===== src/rtl/led_p2s_serializer.sv =====
// Parallel-to-serial shift engine for chained LED driver shift registers.
// Shifts a WIDTH-bit word out on sdata/sclk, strobes latch, and captures the word returned on s_in.
module led_p2s_serializer #(
   parameter int WIDTH     = 16,
   parameter int CLK_DIV   = 2,
   parameter bit MSB_FIRST = 1'b1
) (
   input  logic             clk,
   input  logic             rst,
   input  logic             start,
   input  logic [WIDTH-1:0] p_data,
   input  logic             s_in,
   output logic             sdata,
   output logic             sclk,
   output logic             latch,
   output logic             busy,
   output logic             done,
   output logic [WIDTH-1:0] q_out
);

   localparam int CNT_W = $clog2(WIDTH + 1);
   localparam int DIV_W = (CLK_DIV > 1) ? $clog2(CLK_DIV) : 1;
   localparam logic [DIV_W-1:0] DIV_LAST = DIV_W'(CLK_DIV - 1);
   localparam logic [CNT_W-1:0] CNT_FULL = CNT_W'(WIDTH);

   typedef enum logic [2:0] {
      S_IDLE,
      S_SHIFT_LO,
      S_SHIFT_HI,
      S_LATCH,
      S_DONE
   } state_t;

   state_t           state_q, state_d;
   logic [WIDTH-1:0] shreg_q, shreg_d;
   logic [CNT_W-1:0] cnt_q, cnt_d;
   logic [DIV_W-1:0] div_q, div_d;
   logic             sdata_q, sdata_d;
   logic             sclk_q, sclk_d;
   logic             latch_q, latch_d;
   logic             busy_q, busy_d;
   logic             done_q, done_d;
   logic [WIDTH-1:0] q_out_q, q_out_d;

   logic [WIDTH-1:0] shifted;
   logic             div_end;

   always_comb begin
      if (MSB_FIRST) begin
         shifted = {shreg_q[WIDTH-2:0], s_in};
      end else begin
         shifted = {s_in, shreg_q[WIDTH-1:1]};
      end
      div_end = (div_q == DIV_LAST);
   end

   always_comb begin
      state_d = state_q;
      shreg_d = shreg_q;
      cnt_d   = cnt_q;
      div_d   = div_q;
      sclk_d  = sclk_q;
      latch_d = latch_q;
      busy_d  = busy_q;
      done_d  = 1'b0;
      q_out_d = q_out_q;

      case (state_q)
         // DONE accepts start just like IDLE so transfers can run back to back
         S_IDLE, S_DONE: begin
            state_d = S_IDLE;
            if (start) begin
               state_d = S_SHIFT_LO;
               shreg_d = p_data;
               cnt_d   = CNT_FULL;
               div_d   = '0;
               busy_d  = 1'b1;
               sclk_d  = 1'b0;
            end
         end
         S_SHIFT_LO: begin
            if (div_end) begin
               div_d   = '0;
               sclk_d  = 1'b1;
               state_d = S_SHIFT_HI;
            end else begin
               div_d = div_q + DIV_W'(1);
            end
         end
         S_SHIFT_HI: begin
            if (div_end) begin
               div_d   = '0;
               sclk_d  = 1'b0;
               shreg_d = shifted;
               cnt_d   = cnt_q - CNT_W'(1);
               if (cnt_q == CNT_W'(1)) begin
                  state_d = S_LATCH;
                  latch_d = 1'b1;
                  q_out_d = shifted;
               end else begin
                  state_d = S_SHIFT_LO;
               end
            end else begin
               div_d = div_q + DIV_W'(1);
            end
         end
         S_LATCH: begin
            if (div_end) begin
               div_d   = '0;
               latch_d = 1'b0;
               busy_d  = 1'b0;
               done_d  = 1'b1;
               state_d = S_DONE;
            end else begin
               div_d = div_q + DIV_W'(1);
            end
         end
         default: begin
            state_d = S_IDLE;
         end
      endcase

      // sdata is registered so it tracks the output end of the next shreg value
      sdata_d = MSB_FIRST ? shreg_d[WIDTH-1] : shreg_d[0];
   end

   always_ff @(posedge clk) begin
      if (rst) begin
         state_q <= S_IDLE;
         shreg_q <= '0;
         cnt_q   <= '0;
         div_q   <= '0;
         sdata_q <= 1'b0;
         sclk_q  <= 1'b0;
         latch_q <= 1'b0;
         busy_q  <= 1'b0;
         done_q  <= 1'b0;
         q_out_q <= '0;
      end else begin
         state_q <= state_d;
         shreg_q <= shreg_d;
         cnt_q   <= cnt_d;
         div_q   <= div_d;
         sdata_q <= sdata_d;
         sclk_q  <= sclk_d;
         latch_q <= latch_d;
         busy_q  <= busy_d;
         done_q  <= done_d;
         q_out_q <= q_out_d;
      end
   end

   assign sdata = sdata_q;
   assign sclk  = sclk_q;
   assign latch = latch_q;
   assign busy  = busy_q;
   assign done  = done_q;
   assign q_out = q_out_q;

endmodule


===== config.mk =====
export PLATFORM = asap7
export DESIGN_NAME = led_p2s_serializer
export DESIGN_NICKNAME = d
export VERILOG_FILES = /design/src/rtl/led_p2s_serializer.sv
export SDC_FILE = /design/constraint.sdc
export NUM_CORES = 1
export LEC_CHECK = 0
export BUFFER_PORTS_ARGS = -buffer_cell BUFx2_ASAP7_75t_R
export CAP_MARGIN = 15
export CORE_UTILIZATION = 35
export CORNER = TC
export DETAILED_ROUTE_END_ITERATION = 12
export GPL_ROUTABILITY_DRIVEN = 0
export MAX_ROUTING_LAYER = M5
export PLACE_DENSITY_LB_ADDON = 0.2
export SETUP_SLACK_MARGIN = 50.0
export SYNTH_ARGS = -nofsm -noshare
export SYNTH_HDL_FRONTEND = slang
export SYNTH_SLANG_ARGS = --single-unit

===== constraint.sdc =====
# times in ps, capacitances in fF
create_clock -name clk -period 234 [get_ports clk]
set_input_delay 11.7 -clock clk [delete_from_list [all_inputs] [get_ports clk]]
set_output_delay 11.7 -clock clk [all_outputs]
set_load 2 [all_outputs]

# Yosys cells after proc, flatten, opt, wreduce, memory -nomap -nowiden
# Cells that the tools add are included.
# classes
shifts	0
multipliers	0
reduce_logical	16
bitwise	1
n_lt_le_gt_ge	0
n_div	0
n_addsub	2
eq_ne	10
muxes	24
# op_table
cell	count
$mux 16	2
$pmux 16 s2	1
$pmux 3 s4	1
$reduce_and 3->1	4
$mux 5	2
$ne 2x2->1 const B	5
$pmux 5 s2	1
$mux 1	9
$mux 3	3
$reduce_and 4->1	2
$reduce_bool 2->1	4
$eq 3x2->1 const B	2
$pmux 1 s2	3
$eq 5x1->1 const B	1
$sub 5x1->5 const B	1
$reduce_or 2->1	2
$eq 3x1->1 const B	1
$eq 3x3->1 const B	1
$logic_not 3->1	1
$pmux 1 s3	1
$reduce_bool 3->1	1
$reduce_or 3->1	1
$mux 2	1
$reduce_and 2->1	1
2 further kinds	2
# totals
ramBits	0
memories	0
rom_bits	0
elab_cells	63
latchBits	0
in_bits	20
regBits	45

# Depth between registers and ports, before layout
# Gate-level depths: netlist (run 1).
# depth
word_depth	4
depth_mapped	6
mapped_depth_nobuf	4

# Worst setup path before layout (run 1)
# OpenSTA, ideal clock, no wires.
# synth_path
path_type	reg2reg
from	register state_q[0]
to	register shreg_q[15]
path_stages_with_launch	7
required_ps	213.9
setup_time_ps	20.1
arrival_ps	234.4
path_slack_ps	-20.6
cell_sequence	DFFHQNx1 -> NAND2x1 -> OR2x2 -> BUFx2 -> NAND2x1 -> BUFx2 -> OA211x2
# synth_between
elab_chain_cells	4
elab_cells_between_ends	9
classes_between	4 x eq/ne; 1 x mux; 4 x reduce/logical
# synth_rtl
item	line_no	text
start: declaration	34	state_t state_q, state_d;
start signal: assignment	140	state_q <= state_d;
$eq 3x3->1 / $logic_not 3->1 (equally long branches)	68	case (state_q)
$reduce_or 2->1	68	
$ne 2x2->1 (no line) / $reduce_bool 2->1 (equally long branches)	-	
$reduce_and 3->1 (no line)	-	
end signal: assignment	141	shreg_q <= shreg_d;
end: declaration	35	logic [WIDTH-1:0] shreg_q, shreg_d;
# Several ways; a longest one is shown, not always the timed one.
# A chain may end at the register's enable or synchronous reset.

# Worst setup path in the final report (run 1)
# layout_path
from	register state_q[0]
to	register shreg_q[7]
# Same word-level chain as after synthesis.

==> impl_metrics.toml, run 1 <==
[status]
status = "complete, but fails checks"
violations = "setup timing"

[timing]
setup_viol = 5
fin_setup_tns_ps = -8.90
final_max_slew_viol_count = 0
max_freq_mhz = 4210
fin_crit_ps = 238
skew_ps = 6.19
whs_ps = 5.09
hold_viol = 0
tightest_slew_ps = 78.3
rsz0062_at_grt = "true"
max_slew_margin = 0.755
post-route-period-util = 1.01
fin_ws_ps = -3.50

[global_routing]
grtUsagem2 = 0.142
grt_use_total = 0.0837
gr-total-overflow = 0
grt_first_pass_wirelength_mm = 1.11
first_global_vias = 2411
m4_usage = 0.0156
use_m3 = 0.135
grt_start_max_net_pins = 38
busiest_layer = "M2"

[run]
cap_violations = 0

[cts]
cts_tree = "done"
clk_pin_slew_ps = 45
cts.sinks = 45
cts_made_buffers = 5
clock_latency_ps = 57
root_buffer = "BUFx2"
htree_levels = 2
cts_max_path_buffers = 2

[final_layout]
stdcell_count = 381
diodes = 0
fillCellCount = 471
utilization = 0.466
drive_gt1_frac = 0.470
final_nets = 332
syn_to_final_growth_pct = 28.2

[drt]
viasPerCell = 6.69
wl_microns = 694
dr.pass1.iters = 4
wl_m2_microns = 283
post_drt_wl_per_cell_microns = 1.82
via_count = 2547
ant_nets = 0
drc_errors = 0
wl_m3_microns = 343
drtIter0Drc = 99
routed-wl-m4_microns = 45

[synth]
ys_top_cells_by_area = "DFFHQNx1 (42%), OA211x2 (13%), AO221x1 (7.4%)"
yosysTopAreaCellShare = 0.416
ys_warn_count = 1
yosys.cell_types.count = 26
synth-seq-area-share = 0.416
syn-mean-instance-area_sq_um = 0.130
postSynthCellCount = 243
yosys.area.top_type = "DFFHQNx1"
yosys_register_bits = 45
syn_nets = 263
synth_area_sq_um = 31.5

[floorplan]
rows = 34
die_w_microns = 11.5
core_area_sq_um = 86.8
die_h_microns = 11.5
die_area_sq_um = 132
pin_count = 41
start_util = 0.364

[pwr]
p_int_w = 0.000361
p_leak_nw = 40.1
clkPwrFrac = 0.312
power_switching_share = 0.260
powerDensity_nw_per_um2 = 12100
ir_worst_vdd_mv = 3.88
p_comb_frac = 0.182
power.switching_w = 0.000127
seq_power_share = 0.506

[worst_setup_path]
cp.required_ps = 289
cp.arrival_ps = 293
rr_worst_depth = 5
setup.worst_path.start_class = "flop"
crit_path_max_fanout = 6
end_kind = "flop"
crit_type = "flop to flop"

[place]
placedCellCount = 354
hpwlAfterDp_microns = 461
numPortBuffers = 40

[worst_hold_path]
hold_depth = 3
hp-class = "input port to flop"
-- worst max-delay path: stages (launching register included) --
cell and delay, ps:
DFFHQNx1 71, INVx2 12, OR4x2 57, BUFx6f 28, AO221x1 28, OA211x2 37
-- path summary, 6_finish.rpt --
check | from | endpoint | slack [ps]
max | state_q[0] | shreg_q[7] | -4
min | p_data[2] | shreg_q[2] | 5
max reg2reg | state_q[0] | shreg_q[7] | -4
min reg2reg | sclk | sclk | 67
-- repair_timing --
action | CTS | global route
setup buffers | 4 | 5
hold buffers | 7 | 0
cloned | 3 | 0
pin swaps | 9 | 9
resized for setup | 16 | 1
hold endpoints to repair | 8 | 0
endpoints found under the setup margin | 45 | 45
-- through the flow --
| stage | setup WS, ps | power, W | cell area, sq um |
|---|---|---|---|
| after floorplan | -10.5 | 0.000315 | 31.9 |
| after global placement | -6.75 | 0.000334 | 37.2 |
| after detailed placement | -9.85 | 0.000334 | 37.2 |
| after CTS | -1.50 | 0.000486 | 39.9 |
| after global routing | -7.09 | 0.000500 | 40.4 |
| final | -3.50 | 0.000487 | 40.4 |
-- area by class of cell --
type                       count  area (sq um)  area share
tap                           68          1.98      0.0490
multi-input combinational    131          15.1       0.373
clock buffer                   7         0.919      0.0227
timing repair buffer          83          7.16       0.177
sequential                    45          13.1       0.325
clock inverter                 1        0.0729     0.00180
inverter                      46          2.11      0.0523
-- kinds of logic after synthesis --
family,after synthesis,share of synthesized area
simple gates,42,0.133
compound gates,88,0.331
buf+inv,68,0.121
flops,45,0.416
-- layout by cell type, fill, tap and decap left out, types with 3 or more instances in the layout --
cell type	count
INVx1	42
AND3x1	5
OA211x2	36
OA31x2	3
NAND2x1	4
OA21x2	4
OR3x1	4
BUFx2	52
AO21x1	22
BUFx3	25
BUFx4f	3
NAND2x2	4
AND4x1	16
BUFx6f	9
DFFHQNx1	45
AOI21x1	3
NOR2x1	3
INVx2	3
AO221x1	16
-- power groups by stage --
stage / registers [W] / logic, W / clock network, W
after global routing: 0.000247 / 0.0000929 / 0.000160
final: 0.000247 / 0.0000885 / 0.000152
after detailed placement: 0.000258 / 0.0000765 / 0
after global placement: 0.000257 / 0.0000765 / 0
after CTS: 0.000247 / 0.0000852 / 0.000154
after floorplan: 0.000257 / 0.0000586 / 0
-- sequential cells by signal, summed over array words and instances, names as in the netlist --
| name | flops |
|---|---|
| div_end | 1 |
| done | 1 |
| state_q | 3 |
| latch | 1 |
| sclk | 1 |
| cnt_q | 5 |
| shreg_q | 16 |
| busy | 1 |
| q_out | 16 |
-- cell usage after synthesis (all sizes together) --
master,count
OAI22,1
OA21,4
AO21,22
OR5,1
AO221,16
OR4,2
AO32,1
DFFHQN,45
AND4,17
OA211,36
AND3,6
BUF,22
OR3,4
OR2,1
AOI211,1
AOI21,3
INV,46
NAND2,7
NOR2,3
AND5,1
OA31,3
OAI21,1
-- per-layer routing --
metal / up-vias / part of all wire
M1: 1016 / -
M2: 1360 / 0.41
M3: 142 / 0.49
M4: 29 / 0.065
M5: 0 / 0.030
M6: 0 / 0
M7: - / 0
Note: power is estimated with default switching activity, not from simulation.
==> inputs of run 2 (changes only) <==
--- a/config.mk
+++ b/config.mk
@@ -7,6 +7,7 @@
 export LEC_CHECK = 0
 export BUFFER_PORTS_ARGS = -buffer_cell BUFx2_ASAP7_75t_R
 export CAP_MARGIN = 15
+export CORE_ASPECT_RATIO = 0.75
 export CORE_UTILIZATION = 35
 export CORNER = TC
 export DETAILED_ROUTE_END_ITERATION = 12
==> run 2 against run 1 <==
The run still ends with setup timing unresolved. Via count rose by 2.3%. Critical path depth rose by 1. Power rose by 10%. Setup slack improved by 0.79 ps. Global-route usage rose by 0.83 points. Non-clock buffer count rose by 4. Sequential power barely moved. Final cell count fell by 1.0%. Routed wire length rose by 7.2%. Fmax rose by 0.33%. Largest cell class unchanged. Highest routed layer unchanged.
==> impl_metrics.toml, run 2 (synthesis gave the netlist of run 1 again) <==
[status]
violations = "setup timing"
status = "complete, but fails checks"

[place]
dpl_worst_slack_ps = -9.54
numPortBuffers = 40
hpwlAfterDp_microns = 475
dpl-instance-area_sq_um = 37.4

[pwr]
finalPower_w = 0.000537
p_leak_nw = 44.7
ir_worst_vdd_mv = 4.53
powerDensity_nw_per_um2 = 12800

[global_routing]
grt_first_pass_wirelength_mm = 1.19
gr-total-overflow = 0
grt_start_max_net_pins = 37
grt_use_total = 0.0920
first_global_vias = 2408

[floorplan]
core_area_sq_um = 88.4
pin_count = 41
die_w_microns = 13.0
die_area_sq_um = 132
start_util = 0.357
rows = 30
die_h_microns = 10.2

[timing]
fin_ws_ps = -2.72
tightest_slew_ps = 80.7
post-route-period-util = 1.01
setup_viol = 13
max_freq_mhz = 4220
skew_ps = 3.55
final_max_slew_viol_count = 0
fin_crit_ps = 237
hold_viol = 0
fin_setup_tns_ps = -16.6
rsz0062_at_grt = "true"
max_slew_margin = 0.748
whs_ps = 1.22

[cts]
cts_max_path_buffers = 2
cts_tree = "done"
clk_pin_slew_ps = 28
cts.sinks = 45
clock_latency_ps = 58
cts_made_buffers = 5
root_buffer = "BUFx4"
htree_levels = 2

[final_layout]
final_cell_mix = "BUFx2 (46), DFFHQNx1 (45), INVx1 (42)"
final_area_sq_um = 42.1
final_nets = 336
fillCellCount = 471
diodes = 0
syn_to_final_growth_pct = 33.4
final_common_cell = "BUFx2"
drive_gt1_frac = 0.479

[worst_hold_path]
hold_end = "q_out[0]"
hp-class = "input port to flop"
hold_depth = 3
hp-start = "s_in"

[drt]
wl_m3_microns = 328
via_count = 2606
wl_microns = 744
routed-wl-m4_microns = 65
ant_nets = 0
wl_m2_microns = 330
dr.pass1.iters = 4
drc_errors = 0
viasPerCell = 6.91
drtIter0Drc = 96
post_drt_wl_per_cell_microns = 1.97

[worst_setup_path]
r2r_start = "state_q[1]"
critPathMaxStageDelay_ps = 64
crit_family = "flip-flops"
path_buf_inv = 3
cp.required_ps = 280
r2r-end = "q_out[9]"
rrSetupSlack_ps = -3
end_kind = "flop"
crit_path_max_fanout = 5
setup.worst_path.start_class = "flop"
cp_common_cell = "BUFx6f"
crit_type = "flop to flop"
crit_chain = "BUFx6f -> INVx5 -> AND4x2 -> BUFx6f -> AO21x1 -> OA211x2"
cp_slowest_cell = "DFFHQNx1"
rr_worst_depth = 6
cp.arrival_ps = 283

[run]
cap_violations = 0
==> run 2: final cells by class <==
type / count / area, sq um / share of cell area
clock buffers: 8 / 1.36 / 0.0322
inverters: 46 / 2.11 / 0.0503
multi-input cells: 131 / 15.3 / 0.363
flip-flops and latches: 45 / 13.1 / 0.312
well taps: 60 / 1.75 / 0.0416
repair buffers: 87 / 8.46 / 0.201
==> run 2: tightest hold or removal path: stages <==
cell and delay, ps:
BUFx2 15, BUFx2 18, OA211x2 30
==> run 2: power by group <==
group	switching, W	internal, W	total (W)	leakage [nW]
Clock	0.0000780	0.000117	0.000195	1.93
Sequential	0.00000509	0.000242	0.000247	10.0
Combinational	0.0000448	0.0000502	0.0000951	32.8
Total	0.000128	0.000409	0.000537	44.7
==> run 2: metrics by stage <==
step,util,instances
3_5_place_dp,0.423,347
6_report,0.476,377
5_1_grt,0.476,377
4_1_cts,0.467,372
2_1_floorplan,-,243
3_3_place_gp,0.423,347
==> run 2: what timing repair did <==
action	4_1_cts	5_1_grt
hold buffers	6	0
pin swaps	37	24
gates cloned	3	0
hold endpoints to repair	9	0
setup endpoints to repair	44	45
resized for setup	22	8
setup buffers	8	5
==> run 2: worst max path at each step <==
stage	depth (start not counted)	start	endpoint	slack (ps)
finish	6	state_q[1]	q_out[9]	-3
detailed placement	5	state_q[1]	q_out[9]	-10
global placement	5	state_q[1]	q_out[6]	-6
floorplan	5	state_q[0]	cnt_q[4]	-11
CTS	5	state_q[2]	cnt_q[4]	-0.2
global route	5	state_q[2]	cnt_q[4]	-9
==> run 2: layer usage <==
| layer | part of all wire | track usage | vias to the layer above |
|---|---|---|---|
| M3 | 0.44 | 0.125 | 162 |
| M2 | 0.44 | 0.185 | 1397 |
| M6 | 0 | - | 0 |
| M4 | 0.087 | 0.0210 | 23 |
| M1 | - | - | 1024 |
| M5 | 0.024 | 0.0152 | 0 |
| M7 | 0 | - | - |
